==> src/rtl/video_pkg.sv <==
// rtl/video_pkg.sv - shared timing constants and types for the raster generator
package video_pkg;

   localparam int DEF_H_ACTIVE = 640;
   localparam int DEF_H_FP     = 16;
   localparam int DEF_H_SYNC   = 96;
   localparam int DEF_H_BP     = 48;
   localparam int DEF_V_ACTIVE = 480;
   localparam int DEF_V_FP     = 10;
   localparam int DEF_V_SYNC   = 2;
   localparam int DEF_V_BP     = 33;
   localparam int DEF_CW       = 10;

   typedef enum logic {
      ST_IDLE,
      ST_RUN
   } ctrl_state_e;

   typedef enum logic [1:0] {
      PH_ACTIVE,
      PH_FP,
      PH_SYNC,
      PH_BP
   } axis_phase_e;

   typedef struct packed {
      logic [2:0] r;
      logic [2:0] g;
      logic [2:0] b;
   } pixel_t;

endpackage

==> src/rtl/video_axis_counter.sv <==
// rtl/video_axis_counter.sv - one raster axis: wrapping counter with phase decode
module video_axis_counter
   import video_pkg::*;
#(
   parameter int ACTIVE = DEF_H_ACTIVE,
   parameter int FP     = DEF_H_FP,
   parameter int SYNC   = DEF_H_SYNC,
   parameter int BP     = DEF_H_BP,
   parameter int CW     = DEF_CW
) (
   input  logic          clk,
   input  logic          reset,
   input  logic          cnt_en_i,
   output logic          wrap_o,
   output logic [CW-1:0] count_o,
   output axis_phase_e   phase_o,
   output logic          sync_o
);

   localparam logic [CW-1:0] ACT_END  = CW'(ACTIVE);
   localparam logic [CW-1:0] FP_END   = CW'(ACTIVE + FP);
   localparam logic [CW-1:0] SYNC_END = CW'(ACTIVE + FP + SYNC);
   localparam logic [CW-1:0] LAST     = CW'(ACTIVE + FP + SYNC + BP - 1);

   logic [CW-1:0] count_q, count_d;

   assign wrap_o  = cnt_en_i && (count_q == LAST);
   assign count_o = count_q;

   always_comb begin
      count_d = count_q;
      if (cnt_en_i) begin
         count_d = wrap_o ? '0 : count_q + 1'b1;
      end
   end

   always_ff @(posedge clk or posedge reset) begin
      if (reset) begin
         count_q <= '0;
      end else begin
         count_q <= count_d;
      end
   end

   always_comb begin
      phase_o = PH_BP;
      if (count_q < ACT_END) begin
         phase_o = PH_ACTIVE;
      end else if (count_q < FP_END) begin
         phase_o = PH_FP;
      end else if (count_q < SYNC_END) begin
         phase_o = PH_SYNC;
      end
   end

   assign sync_o = (phase_o == PH_SYNC);

endmodule

==> src/rtl/video_timing_ctrl.sv <==
// rtl/video_timing_ctrl.sv - raster timing generator pulling pixels from an upstream source
module video_timing_ctrl
   import video_pkg::*;
#(
   parameter int H_ACTIVE = DEF_H_ACTIVE,
   parameter int H_FP     = DEF_H_FP,
   parameter int H_SYNC   = DEF_H_SYNC,
   parameter int H_BP     = DEF_H_BP,
   parameter int V_ACTIVE = DEF_V_ACTIVE,
   parameter int V_FP     = DEF_V_FP,
   parameter int V_SYNC   = DEF_V_SYNC,
   parameter int V_BP     = DEF_V_BP,
   parameter int SYNC_POL = 1,
   parameter int CW       = DEF_CW
) (
   input  logic          clk,
   input  logic          reset,
   input  logic          enable,
   input  logic [8:0]    pixel_data,
   input  logic          pixel_valid,
   output logic          pixel_ready,
   output logic [CW-1:0] x,
   output logic [CW-1:0] y,
   output logic          hsync,
   output logic          vsync,
   output logic          blank,
   output logic [2:0]    red,
   output logic [2:0]    green,
   output logic [2:0]    blue,
   output logic          frame_start,
   output logic          underflow,
   input  logic          underflow_clr
);

   localparam logic SYNC_ON = (SYNC_POL != 0);

   ctrl_state_e   state_q, state_d;
   logic          run;
   logic          h_wrap, v_wrap, h_sync, v_sync;
   logic [CW-1:0] h_count, v_count;
   axis_phase_e   h_phase, v_phase;
   pixel_t        pixel_in;

   logic   hsync_q, hsync_d, vsync_q, vsync_d, blank_q, blank_d;
   logic   frame_start_q, frame_start_d, underflow_q, underflow_d;
   pixel_t rgb_q, rgb_d;

   assign run = (state_q == ST_RUN);

   video_axis_counter #(
      .ACTIVE(H_ACTIVE), .FP(H_FP), .SYNC(H_SYNC), .BP(H_BP), .CW(CW)
   ) u_h_axis (
      .clk(clk), .reset(reset), .cnt_en_i(run), .wrap_o(h_wrap),
      .count_o(h_count), .phase_o(h_phase), .sync_o(h_sync)
   );

   video_axis_counter #(
      .ACTIVE(V_ACTIVE), .FP(V_FP), .SYNC(V_SYNC), .BP(V_BP), .CW(CW)
   ) u_v_axis (
      .clk(clk), .reset(reset), .cnt_en_i(h_wrap), .wrap_o(v_wrap),
      .count_o(v_count), .phase_o(v_phase), .sync_o(v_sync)
   );

   // v_wrap marks the last clock of a frame, the only point enable is honoured in RUN
   always_comb begin
      state_d = state_q;
      case (state_q)
         ST_IDLE: if (enable) state_d = ST_RUN;
         ST_RUN:  if (v_wrap && !enable) state_d = ST_IDLE;
         default: state_d = ST_IDLE;
      endcase
   end

   assign pixel_ready = run && (h_phase == PH_ACTIVE) && (v_phase == PH_ACTIVE);
   assign x           = pixel_ready ? h_count : '0;
   assign y           = pixel_ready ? v_count : '0;
   assign pixel_in    = pixel_t'(pixel_data);

   always_comb begin
      hsync_d       = (run && h_sync) ? SYNC_ON : ~SYNC_ON;
      vsync_d       = (run && v_sync) ? SYNC_ON : ~SYNC_ON;
      blank_d       = !pixel_ready;
      rgb_d         = (pixel_ready && pixel_valid) ? pixel_in : '0;
      frame_start_d = pixel_ready && (h_count == '0) && (v_count == '0);
      underflow_d   = (pixel_ready && !pixel_valid) || (underflow_q && !underflow_clr);
   end

   always_ff @(posedge clk or posedge reset) begin
      if (reset) begin
         state_q       <= ST_IDLE;
         hsync_q       <= ~SYNC_ON;
         vsync_q       <= ~SYNC_ON;
         blank_q       <= 1'b1;
         rgb_q         <= '0;
         frame_start_q <= 1'b0;
         underflow_q   <= 1'b0;
      end else begin
         state_q       <= state_d;
         hsync_q       <= hsync_d;
         vsync_q       <= vsync_d;
         blank_q       <= blank_d;
         rgb_q         <= rgb_d;
         frame_start_q <= frame_start_d;
         underflow_q   <= underflow_d;
      end
   end

   assign hsync       = hsync_q;
   assign vsync       = vsync_q;
   assign blank       = blank_q;
   assign red         = rgb_q.r;
   assign green       = rgb_q.g;
   assign blue        = rgb_q.b;
   assign frame_start = frame_start_q;
   assign underflow   = underflow_q;

endmodule

==> config.mk <==
export PLATFORM = asap7
export DESIGN_NAME = video_timing_ctrl
export DESIGN_NICKNAME = d
export VERILOG_FILES = /design/src/rtl/video_pkg.sv /design/src/rtl/video_axis_counter.sv /design/src/rtl/video_timing_ctrl.sv
export SDC_FILE = /design/constraint.sdc
export NUM_CORES = 1
export LEC_CHECK = 0
export ABC_AREA = 1
export BUFFER_PORTS_ARGS = -buffer_cell BUFx2_ASAP7_75t_R
export CAP_MARGIN = 25
export CORE_MARGIN = 1
export CORE_UTILIZATION = 40
export CORNER = BC
export DETAILED_ROUTE_END_ITERATION = 7
export GPL_ROUTABILITY_DRIVEN = 1
export PLACE_DENSITY = 0.64
export RECOVER_POWER = 25
export SLEW_MARGIN = 20
export SYNTH_ARGS = -nofsm -noshare
export SYNTH_HDL_FRONTEND = slang
export SYNTH_SLANG_ARGS = --single-unit
==> constraint.sdc <==
# times in ps, capacitances in fF
create_clock -name clk -period 210 [get_ports clk]
set_input_delay 10.5 -clock clk [delete_from_list [all_inputs] [get_ports clk]]
set_output_delay 10.5 -clock clk [all_outputs]
set_load 0.5 [all_outputs]
After elaboration in Yosys (flattened, before gate mapping):

Index checks and enable logic that the tools add are counted.
Widths: inputs -> output; s select.

* order comparisons: 6
* mux-type cells: 16
* reduce and logical (&&, ||, !) cells: 21
* bitwise logic cells: 1
* add/sub/neg operators: 2
* equal/unequal tests: 4

Operators by type and width (number)
* $mux 10: 4
* $lt 10x10->1 const B: 3
* $lt 10x9->1 const B: 3
* $add 10x1->10 const B: 2
* $eq 10x10->1 const B: 2
* $logic_not 10->1: 2
* $logic_and 1x1->1: 12
* $mux 9: 1
* $mux 2: 4
* $mux 1: 6
* $eq 2x2->1 const B: 2
* $logic_not 1->1: 4
* $logic_not 2->1: 2
* $pmux 1 s2: 1
* $logic_or 1x1->1: 1
* $not 1->1: 1

* output and inout port bits: 35
* bits in registers: 35
* input bits: 14

Longest topological paths before layout:

Gate-level depths: netlist (run 1).

* depth after elaboration: 9
* mapped depth: 7

Hierarchy:

From an unflattened synthesis (run 1), not the netlist that was laid out.

* cell total of the unflattened synthesis: 241
* area total of the unflattened synthesis: 32.936 um^2

By module, submodules not included
* video_timing_ctrl: seq. area each 5.686 um^2, area an instance 12.276 um^2, times used 1, cells an instance 98
* video_axis_counter at u_h_axis: seq. area each 3.791 um^2, area an instance 10.352 um^2, times used 1, cells an instance 75
* video_axis_counter at u_v_axis: seq. area each 3.791 um^2, area an instance 10.308 um^2, times used 1, cells an instance 68

Worst setup path after synthesis (run 1):

No wires, ideal clock.

* kind: register -> register
* start: reg u_h_axis.count_q[0], in the netlist u_h_axis.count_o[0]
* end: reg u_v_axis.count_q[1], in the netlist u_v_axis.count_o[1]
* buffers on the path: 0
* cell stages (with the launch flop): 7
* data required time: 195.3 ps
* arrival time: 175.9 ps
* path slack: 19.4 ps
* cell sequence: DFFASRHQNx1 NOR2x1 AND2x4 NAND3x2 NOR2x2 AND2x2 XOR2x2

* longest elaborated chain between the ends: 4

Ends and longest elaborated chain
* start, declared: line video_axis_counter.sv:25 `logic [CW-1:0] count_q, count_d;`
* start signal, assigned: line video_axis_counter.sv:41 `count_q <= count_d;`
* $eq 10x10->1 (*): line video_axis_counter.sv:27 `assign wrap_o = cnt_en_i && (count_q == LAST);`
* $logic_and 1x1->1 (*): line video_axis_counter.sv:27
* $logic_and 1x1->1: line video_axis_counter.sv:27
* $mux 10: line video_axis_counter.sv:33 `count_d = wrap_o ? '0 : count_q + 1'b1;`
* end signal, assigned: line video_axis_counter.sv:41
* end, declared: line video_axis_counter.sv:25

Every way passes the cells marked *; elsewhere a longest branch is shown, timed or not.
A chain may end at the register's enable or synchronous reset.

Final worst setup path (run 1):

* start: reg u_h_axis.count_q[9], in the netlist u_h_axis.count_o[9]
* end: out y[0]

* longest elaborated chain between the ends: 8
* elaborated cells between the ends (all ways): 10
* classes of those cells: order compare: 3; mux: 4; reduce/logical: 3

Ends and longest elaborated chain
* $lt 10x10->1: line video_axis_counter.sv:51 `end else if (count_q < SYNC_END) begin`
* $mux 1: line video_axis_counter.sv:51
* $mux 2: line video_axis_counter.sv:49 `end else if (count_q < FP_END) begin`
* $mux 2 (*): line video_axis_counter.sv:47 `if (count_q < ACT_END) begin`
* $logic_not 2->1 (*): line video_timing_ctrl.sv:74 `assign pixel_ready = run && (h_phase == PH_ACTIVE) && (v_phase == PH_ACTIVE);`
* $logic_and 1x1->1 (*) (2 in series): line video_timing_ctrl.sv:74
* $mux 10 (*): line video_timing_ctrl.sv:76 `assign y = pixel_ready ? v_count : '0;`
* end, declared: line video_timing_ctrl.sv:23 `output logic [CW-1:0] y,`

Marked as above.

==> metrics.md, run 1 <==
| Metric | Value |
|---|---|
| ANT nets after route | 0 |
| Required time of the critical path | 200 ps |
| Failing checks | setup timing |
| Combinational share of power | 0.442 |
| Clk sinks | 35 |
| Startpoint type of the worst setup path | flip-flop |
| Area growth, synth to finish | 38.5% |
| Fin nets | between 300 and 400 |
| Diode count | 0 |
| FP Rows | 32 |
| Lkg Pwr | 0.0258 uW |
| M3 routed WL | 318 um |
| RR Endpoint | underflow$_DFF_PP0_ |
| Hold Vio Cnt, Final | 0 |
| Final Max Tran Viols | 0 |
| RSZ-0062 raised after global routing | true |
| IO buf count | 47 |
| Fin Hold WS | 4.11 ps |
| DRC Markers | 0 |
| Number of max-cap violations | 0 |
| DR WL M4 | 42 um |
| CTS max path bufs | 2 |
| Seq/Total Area, Yosys | 0.414 |
| Hold Startpoint | enable |
| Avg WL per Cell | 1.47 um |
| Mean Syn Cell Area | 0.144 sq um |
| Clock skew | ~4.1 ps |
| Crit Path Class | flip-flop to output pin |
| Status | finished with violations |
| Final Cycle Share | 1.06 |
| Die extent in x | 11.0 um |
| CP Launch Point | u_h_axis.count_o[9]$_DFFE_PP0P_ |
| Share of layout cells above drive strength 1 | 0.459 |
| Synthesis warning total | 1 |
| Peak supply drop | 5.61 mV |
| H-tree lvl count | 2 |
| Crit Path Max Fanout | 6 |
| Detailed-route via count | 2361 |
| Net Sw Frac | 0.368 |
| Initial drt markers | 30 |
| Reg clk slew, reported paths | 28 ps |
| Wl on M2 | 244 um |
| Hold Crit Class | input pin to flip-flop |
| Mapped Area | 32.0 sq um |
| Largest net degree at the start of global routing | 36 |
| Core Footprint | 77.0 sq um |
| Fmax achieved | between 4 and 5 GHz |
| Total global routing overflow | 0 |
| Worst Reg-to-Reg Cells | 9 |
| Die H | 11.0 um |
| Max_slew headroom | 0.641 |
| Tmin final | 223 ps |
| CTS root buffer | BUFx2 |
| Global placement routability congestion | 0.537 |
| Number of I/O pins | 49 |
| Switching power | 268 uW |
| Global-route wire length before repair | around 1100 um |
| Hold Path Stages | 4 |
| Starting density of the core | 0.416 |
| #FFs+latches synth | 35 |
| Yosys cell types | 30 |
| Pint | 462 uW |
| Die area | 120 sq um |
| Final setup violation count | 19 |
| GRT Util Overall | 0.0685 |
| CP arrival | 212 ps |
| Worst setup EP type | output pin |
| CTS Buf Count | 5 |
| Clock Latency Late Sink | approximately 40 ps |
| Worst-margin pin slew | 115 ps |
| Share of power burned in registers | 0.326 |
| Worst r2r src | u_h_axis.count_o[9]$_DFFE_PP0P_ |
| Detailed Route WL | 633 um |
| Clk pwr share | 0.231 |
| Cells after Synth | 223 |
| Sum Neg Setup Slack | -158 ps |
| Vias per inst | 5.49 |
| PD cells | 16500 mW/mm^2 |
| Vias in the first global route | around 2300 |
| Crit path to | y[0] |
| PnR worst setup slack | -12.7 ps |
| Reg2reg setup slack | 4 ps |
| Drt pass-1 iters | 3 |
| CTS tree | done |
| Detailed placement HPWL | roughly 460 um |
==> routing by layer <==
metal / vias up / track usage / part of all wire
M7: - / 0 / 0
M6: 0 / 0 / 0
M5: 0 / 0.0231 / 0.041
M4: 31 / 0.0189 / 0.066
M3: 106 / 0.141 / 0.50
M2: 1297 / 0.151 / 0.39
M1: 927 / - / -
==> logic make-up (layout without fill, tap and decap cells) <==
kind of cell              Yosys count  count (layout)  share of synthesized area
and+or+nand+nor                    96              96                      0.349
buffers and inverters              56             165                      0.103
DFF                                35              35                      0.414
AOI/OAI and AO/OA                  22              22                     0.0710
xor gates and xnor gates           12              12                     0.0601
other                               2              36                    0.00273
==> sequential cells by signal (all words and copies together), names as in the netlist <==
signal and cells:
u_v_axis.count_o 10, blank 1, hsync 1, frame_start 1, blue 3, run 1
red 3, underflow 1, green 3, vsync 1, u_h_axis.count_o 10
==> synth_stat cells <==
library cell   n  area (sq um)
INVx1         47          2.06
DFFASRHQNx1   35          13.3
NOR2x1        22          1.92
NOR2x2        20          2.92
NOR3x1        11          1.76
XOR2x2        11          1.76
AO21x1        10         0.875
NAND2x1       10         0.875
AND2x2         8         0.700
AND3x1         8         0.700
OAI21x1        5         0.583
OR4x1          5         0.510
AND4x1         4         0.408
AOI21x1        4         0.467
BUFx12f        3         0.787
BUFx3          3         0.262
NAND3x1        2         0.321
NAND3x2        2         0.583
OA21x2         2         0.204
AND2x4         1         0.146
BUFx2          1        0.0729
INVx2          1        0.0583
INVx3          1        0.0729
OAI22x1        1         0.146
OR3x1          1        0.0875
OR5x1          1         0.117
OR5x2          1         0.131
TIEHIx1        1        0.0437
TIELOx1        1        0.0437
XNOR2x2        1         0.160
==> critical path, stage by stage, from the launching register on <==
cell         delay [ps]
DFFASRHQNx1          54
INVx1                14
AND3x1               24
INVx2                 9
NAND3x2              16
BUFx6f               17
BUFx12f              15
NOR2x2                7
BUFx3                14
==> power groups by stage <==
stage / logic (uW) / registers (uW) / clock network, uW
6_report: 323 / 238 / 169
5_1_grt: 338 / 241 / 178
4_1_cts: 322 / 239 / 171
3_5_place_dp: 300 / 246 / 0
3_3_place_gp: 298 / 245 / 0
2_1_floorplan: 190 / 268 / 0
==> area by class of cell <==
type	count	area, sq um
Tie cell	36	1.57
Multi-Input combinational cell	130	15.5
Inverter	49	2.23
Clock inverter	2	0.175
Tap cell	64	1.87
Sequential cell	35	13.3
Timing Repair Buffer	108	9.17
Fill cell	426	32.6
Clock buffer	6	0.598
==> stage by stage <==
step                 util  cells  setup slack, ps  total power (uW)  area [sq um]
finish              0.577    430            -12.7               730          44.4
global route        0.577    430            -18.4               757          44.4
CTS                 0.570    425            -14.6               731          43.8
detailed placement  0.512    379             18.6               547          39.4
global placement    0.512    379             20.4               543          39.4
floorplan               -    257             19.4               458          33.5
==> worst min-delay path by stage <==
stage	to	slack, ps
finish	run$_DFF_PP0_	4
global placement	underflow$_DFF_PP0_	18
detailed placement	underflow$_DFF_PP0_	18
global route	run$_DFF_PP0_	3
floorplan	underflow$_DFF_PP0_	5
CTS	run$_DFF_PP0_	3
==> repair_timing <==
| item | 4_1_cts | 5_1_grt |
|---|---|---|
| setup buffers | 10 | 7 |
| setup endpoints to repair | 19 | 20 |
| pin swaps | 2 | 1 |
| resized for setup | 24 | 10 |
| cloned | 2 | 0 |
| hold endpoints to repair | 45 | 0 |
| hold buffers | 26 | 0 |
==> cells in the final DEF (no fill, tap or decap), types with 3 or more instances in the layout <==
| cell | synthesis | layout |
|---|---|---|
| BUFx2 | 1 | 60 |
| BUFx3 | 3 | 48 |
| INVx1 | 47 | 45 |
| DFFASRHQNx1 | 35 | 35 |
| TIEHIx1 | 1 | 35 |
| NOR2x1 | 22 | 21 |
| NOR2x2 | 20 | 21 |
| XOR2x2 | 11 | 11 |
| NOR3x1 | 11 | 11 |
| AO21x1 | 10 | 10 |
| NAND2x1 | 10 | 9 |
| AND2x2 | 8 | 8 |
| AND3x1 | 8 | 8 |
| OR4x1 | 5 | 5 |
| OAI21x1 | 5 | 5 |
| AND4x1 | 4 | 4 |
| AOI21x1 | 4 | 4 |
| INVx3 | 1 | 3 |
| BUFx6f | 0 | 3 |
No activity file was read; power rests on OpenSTA's default activity.
==> run 2, diff against run 1 <==
--- a/config.mk
+++ b/config.mk
@@ -6,6 +6,7 @@
 export NUM_CORES = 1
 export LEC_CHECK = 0
 export ABC_AREA = 1
+export ABC_CLOCK_PERIOD_IN_PS = 210
 export BUFFER_PORTS_ARGS = -buffer_cell BUFx2_ASAP7_75t_R
 export CAP_MARGIN = 25
 export CORE_MARGIN = 1
@@ -14,7 +15,7 @@
 export DETAILED_ROUTE_END_ITERATION = 7
 export GPL_ROUTABILITY_DRIVEN = 1
 export PLACE_DENSITY = 0.64
-export RECOVER_POWER = 25
+export RECOVER_POWER = 50
 export SLEW_MARGIN = 20
 export SYNTH_ARGS = -nofsm -noshare
 export SYNTH_HDL_FRONTEND = slang
==> metrics.md, run 2 (synthesis results as in run 1) <==
| Metric | Value |
|---|---|
| Global placement routability congestion | 0.537 (unchanged) |
| Crit-path leading delay family | buffers and inverters |
| Vias per inst | 5.49 (unchanged) |
| CP peak stage delay | 54 ps (about the same) |
| Status | finished with violations |
| CTS tree | done |
| Fmax achieved | 4.49 GHz (unchanged) |
| Number of max-cap violations | 0 (unchanged) |
| Failing checks | setup timing |
| Diode count | 0 (unchanged) |
| Hold Startpoint | enable |
| Clock Latency Late Sink | 40 ps (about the same) |
| GRT Util Overall | 0.0685 (unchanged) |
| H-tree lvl count | 2 (unchanged) |
| Clk sinks | 35 (unchanged) |
| Initial drt markers | 30 (unchanged) |
| Crit Path Max Fanout | 6 (unchanged) |
| Area growth, synth to finish | 38.4% (about the same) |
| Slowest cell on the critical path | DFFASRHQNx1 |
| Worst r2r src | u_h_axis.count_o[9]$_DFFE_PP0P_ |
| Final Cycle Share | 1.06 (unchanged) |
| IO buf count | 47 (unchanged) |
| Detailed Route WL | 633 um (unchanged) |
| CP bufs+invs | 5 (unchanged) |
| Worst-margin pin slew | 115 ps (+0.000214 ps) |
| Hold Crit Class | input pin to flip-flop |
| Clock skew | 4.05 ps (unchanged) |
| Reg2reg setup slack | 4 ps (about the same) |
| Detailed-route via count | 2361 (unchanged) |
| Required time of the critical path | 200 ps (about the same) |
| Starting density of the core | 0.416 (unchanged) |
| Most frequent cells in the layout | BUFx2 (61), BUFx3 (47), INVx1 (45), DFFASRHQNx1 (35), TIEHIx1 (35) |
| Multi-input gate area | 15.5 sq um (unchanged) |
| Share of layout cells above drive strength 1 | 0.459 (unchanged) |
| Startpoint type of the worst setup path | flip-flop |
| Die H | 11.0 um (unchanged) |
| RR Endpoint | underflow$_DFF_PP0_ |
| WP depth | 8 (unchanged) |
| Detailed placement HPWL | 457 um (unchanged) |
| Register area | 13.3 sq um (unchanged) |
| Fillcell total | 424 (-0.47%) |
| CTS root buffer | BUFx2 |
| Die extent in x | 11.0 um (unchanged) |
| FP Rows | 32 (unchanged) |
| Crit path to | y[0] |
| Vias in the first global route | 2321 (unchanged) |
| Global-route wire length before repair | 1060 um (unchanged) |
| RSZ-0062 raised after global routing | true |
| Final Max Tran Viols | 0 (unchanged) |
| Total global routing overflow | 0 (unchanged) |
| Number of I/O pins | 49 (unchanged) |
| DP Worst Slack | 18.6 ps (unchanged) |
| CTS Buf Count | 5 (unchanged) |
| Post-Route Utilization | 0.576 (about the same) |
| Peak supply drop | 5.61 mV (about the same) |
| Final setup violation count | 19 (unchanged) |
| Most common cell after layout, fill and taps aside | BUFx2 |
| CP arrival | 212 ps (about the same) |
| CTS max path bufs | 2 (unchanged) |
| Crit Path Class | flip-flop to output pin |
| Die area | 120 sq um (unchanged) |
| Core Footprint | 77.0 sq um (unchanged) |
| Reg clk slew, reported paths | 28 ps (about the same) |
| ANT nets after route | 0 (unchanged) |
| Hold Vio Cnt, Final | 0 (unchanged) |
| Fin nets | 379 (unchanged) |
| CP Launch Point | u_h_axis.count_o[9]$_DFFE_PP0P_ |
| Largest net degree at the start of global routing | 36 (unchanged) |
| Worst setup EP type | output pin |
| DRC Markers | 0 (unchanged) |
| Total power | 730 uW (about the same) |
| Tmin final | 223 ps (unchanged) |
| Cell chain of the critical path | INVx1, AND3x1, INVx2, NAND3x2, BUFx6f, BUFx12f, NOR2x2, BUFx3 |
| PnR worst setup slack | -12.7 ps (unchanged) |
| Drt pass-1 iters | 3 (unchanged) |
| Max_slew headroom | 0.641 (about the same) |
| PD cells | 16500 mW/mm^2 (about the same) |
| Lkg Pwr | 0.0258 uW (-0.13%) |
| Avg WL per Cell | 1.47 um (unchanged) |
| Worst Reg-to-Reg Cells | 9 (unchanged) |
-- run 2: cell types whose count changed in the layout (fill, tap and decap cells not counted) --
cell | before | now
BUFx2 | 60 | 61
BUFx3 | 48 | 47
-- run 2: how the worst min path moves through the flow --
stage / endpoint / slack [ps] / cells after the start
2_1_floorplan: underflow$_DFF_PP0_ / 5 / 1
3_3_place_gp: underflow$_DFF_PP0_ / 18 / 2
3_5_place_dp: underflow$_DFF_PP0_ / 18 / 2
4_1_cts: run$_DFF_PP0_ / 3 / 4
5_1_grt: run$_DFF_PP0_ / 3 / 4
6_report: run$_DFF_PP0_ / 4 / 4
-- run 2: metrics by stage --
step | hold slack, ps | TNS (ps) | std cells | area (sq um)
after global placement | 17.8 | 0 | 379 | 39.4
final | 4.11 | -158 | 430 | 44.4
after CTS | 3.28 | -210 | 425 | 43.8
after detailed placement | 18.1 | 0 | 379 | 39.4
after global routing | 2.77 | -260 | 430 | 44.4
after floorplan | 4.61 | 0 | 257 | 33.5
-- run 2: cell type report --
class                      instances  area share
sequential                        35       0.299
multi-input combinational        130       0.349
timing repair buffer             108       0.206
clock buffer                       6      0.0135
tap                               64      0.0421
inverter                          49      0.0503
tie                               36      0.0355
clock inverter                     2     0.00394
-- run 2: tightest hold or removal path: stages --
cell	delay (ps)
BUFx2	11
BUFx2	12
BUFx2	12
AO21x1	12
-- run 2: repair_timing --
action / in CTS / in global routing
pin swaps: 2 / 1
resized for setup: 24 / 10
setup endpoints to repair: 19 / 20
hold buffers: 26 / 0
endpoints found under the hold margin: 45 / 0
setup buffers: 10 / 7
gates cloned: 2 / 0
-- run 2: power breakdown --
| part | leakage [uW] | total (uW) | internal [uW] | switching (uW) |
|---|---|---|---|---|
| clock | 0.000576 | 169 | 71.5 | 97.5 |
| sequential | 0.00377 | 238 | 216 | 22.0 |
| combinational | 0.0215 | 323 | 174 | 149 |
| total | 0.0258 | 730 | 462 | 268 |
-- run 2: routing by layer --
layer	global-route usage	wire length, um
M7	0	0
M5	0.0231	26
M2	0.151	244
M6	0	0
M3	0.141	318
M4	0.0189	42
==> run 3, diff against run 2 <==
--- a/config.mk
+++ b/config.mk
@@ -16,6 +16,7 @@
 export GPL_ROUTABILITY_DRIVEN = 1
 export PLACE_DENSITY = 0.64
 export RECOVER_POWER = 50
+export SETUP_SLACK_MARGIN = 2.0
 export SLEW_MARGIN = 20
 export SYNTH_ARGS = -nofsm -noshare
 export SYNTH_HDL_FRONTEND = slang
==> metrics.md, run 3 (synthesis results as in run 1) <==
| Metric | Value |
|---|---|
| Die H | 11.0 um (unchanged) |
| Drt pass-1 iters | 3 (unchanged) |
| Fmax achieved | 4.50 GHz (+0.28%) |
| Worst-margin pin slew | 116 ps (+1.11 ps) |
| Non-filler cells, final | 431 (+0.23%) |
| Vias in the first global route | 2328 (+0.30%) |
| Hold Path Stages | 4 (unchanged) |
| Lkg Pwr | 0.0256 uW (-0.64%) |
| Clock Latency Late Sink | 40 ps (about the same) |
| Detailed Route WL | 638 um (+0.79%) |
| CTS Buf Count | 5 (unchanged) |
| Fin Hold WS | 4.01 ps (-0.103 ps) |
| IO buf count | 47 (unchanged) |
| Number of max-cap violations | 0 (unchanged) |
| Die area | 120 sq um (unchanged) |
| PnR worst setup slack | -12.1 ps (+0.617 ps) |
| Final Cycle Share | 1.06 (-0.00294) |
| Tmin final | 222 ps (-0.617 ps) |
| DRC Markers | 0 (unchanged) |
| PD cells | 16500 mW/mm^2 (+0.22%) |
| Starting density of the core | 0.416 (unchanged) |
| Pint | 462 uW (about the same) |
| Startpoint type of the worst setup path | flip-flop |
| Detailed-route via count | 2368 (+0.30%) |
| H-tree lvl count | 2 (unchanged) |
| Worst Reg-to-Reg Cells | 8 (-1) |
| WHS Endpoint | run$_DFF_PP0_ |
| RR Endpoint | underflow$_DFF_PP0_ |
| Net Sw Frac | 0.368 (+0.000477) |
| Final setup violation count | 19 (unchanged) |
| Failing checks | setup timing |
| Core Footprint | 77.0 sq um (unchanged) |
| Most frequent cells in the layout | BUFx2 (62), BUFx3 (48), INVx1 (45), DFFASRHQNx1 (35), TIEHIx1 (35) |
| Avg WL per Cell | 1.48 um (+0.56%) |
| Fin nets | 380 (+0.26%) |
| Hold Startpoint | enable |
| CP arrival | 212 ps (about the same) |
| Crit Path Class | flip-flop to output pin |
| Largest net degree at the start of global routing | 36 (unchanged) |
| Final Max Tran Viols | 0 (unchanged) |
| CTS root buffer | BUFx2 |
| Worst r2r src | u_v_axis.count_o[9]$_DFFE_PP0P_ |
| Clk sinks | 35 (unchanged) |
| Area growth, synth to finish | 38.3% (about the same) |
| RSZ-0062 raised after global routing | true |
| Total global routing overflow | 0 (unchanged) |
| Vias per inst | 5.49 (about the same) |
| Post-placement cell count | 379 (unchanged) |
| Hold Crit Class | input pin to flip-flop |
| Status | finished with violations |
| ANT nets after route | 0 (unchanged) |
| Combinational share of power | 0.443 (about the same) |
| Global-route wire length before repair | 1070 um (+0.56%) |
| Number of I/O pins | 49 (unchanged) |
| CTS max path bufs | 2 (unchanged) |
| Clk pwr share | 0.231 (about the same) |
| FP Rows | 32 (unchanged) |
| Peak supply drop | 5.61 mV (about the same) |
| Sum Neg Setup Slack | -183 ps (-25.0 ps) |
| Placed inst area | 39.4 sq um (unchanged) |
| CTS tree | done |
| Reg clk slew, reported paths | 28 ps (about the same) |
| GRT Util Overall | 0.0689 (+0.000352) |
| Worst setup EP type | output pin |
| Switching power | 269 uW (+0.25%) |
| Global placement routability congestion | 0.537 (unchanged) |
| Share of layout cells above drive strength 1 | 0.458 (-0.00125) |
| Share of power burned in registers | 0.326 (about the same) |
| Clock skew | 3.96 ps (-0.0917 ps) |
| Max_slew headroom | 0.637 (-0.00348) |
| Die extent in x | 11.0 um (unchanged) |
| Most common cell after layout, fill and taps aside | BUFx2 |
| Diode count | 0 (unchanged) |
| Required time of the critical path | 200 ps (about the same) |
| Finished Cell Area | 44.3 sq um (about the same) |
| Initial drt markers | 30 (unchanged) |
| Crit Path Max Fanout | 6 (unchanged) |
| Hold Vio Cnt, Final | 0 (unchanged) |
| Detailed placement HPWL | 457 um (unchanged) |
| Reg2reg setup slack | 6 ps (+2 ps) |
run 3: cell types whose count changed in the layout (fill, tap and decap cells not counted), sizes merged:
cell / previous run / this run
BUF: 114 / 115
run 3: worst max-delay path by stage:
stage                                          from                              end
CTS                 u_v_axis.count_o[9]$_DFFE_PP0P_                             y[1]
global route        u_v_axis.count_o[9]$_DFFE_PP0P_                             y[4]
floorplan           u_h_axis.count_o[0]$_DFFE_PP0P_  u_v_axis.count_o[1]$_DFFE_PP0P_
detailed placement  u_h_axis.count_o[9]$_DFFE_PP0P_  u_v_axis.count_o[1]$_DFFE_PP0P_
global placement    u_h_axis.count_o[7]$_DFFE_PP0P_  u_v_axis.count_o[1]$_DFFE_PP0P_
finish              u_v_axis.count_o[9]$_DFFE_PP0P_                             y[4]
run 3: through the flow:
stage | power [uW] | utilization | worst slack, ps
floorplan | 458 | - | 19.4
CTS | 736 | 0.574 | -14.2
global route | 757 | 0.576 | -18.5
detailed placement | 547 | 0.512 | 18.6
finish | 731 | 0.576 | -12.1
global placement | 543 | 0.512 | 20.4
run 3: power by group through the flow:
stage / Combinational, uW / Clock [uW] / Sequential (uW)
floorplan: 190 / 0 / 268
global placement: 298 / 0 / 245
detailed placement: 300 / 0 / 246
CTS: 326 / 171 / 239
global route: 338 / 178 / 241
finish: 324 / 169 / 238
run 3: area by class of cell:
type                    count  area, sq um
clock buffers               6        0.598
clock inverters             2        0.175
fillers                   420         32.7
inverters                  49         2.23
multi-input cells         130         15.4
flip-flops and latches     35         13.3
well taps                  64         1.87
tie cells                  36         1.57
repair buffers            109         9.17
run 3: per-layer routing:
layer	global-route usage	wire [um]	up-vias
M7	0	0	-
M6	0	0	0
M5	0.0224	25	0
M4	0.0193	45	31
M3	0.143	323	106
M2	0.150	244	1302
M1	-	-	929
run 3: repair_timing:
item / 4_1_cts / 5_1_grt
endpoints found under the setup margin: 19 / 26
hold buffers: 27 / 0
gates resized for setup: 30 / 4
setup buffers: 12 / 5
hold endpoints to repair: 45 / 0
gates cloned: 2 / 0
pin swaps: 2 / 2
run 3: worst max-delay path, cell delays in order, from the launching register on:
cell,delay (ps)
DFFASRHQNx1,50
INVx2,7
OR5x2,43
NAND3x2,15
BUFx3,25
NOR2x2,10
BUFx3,13
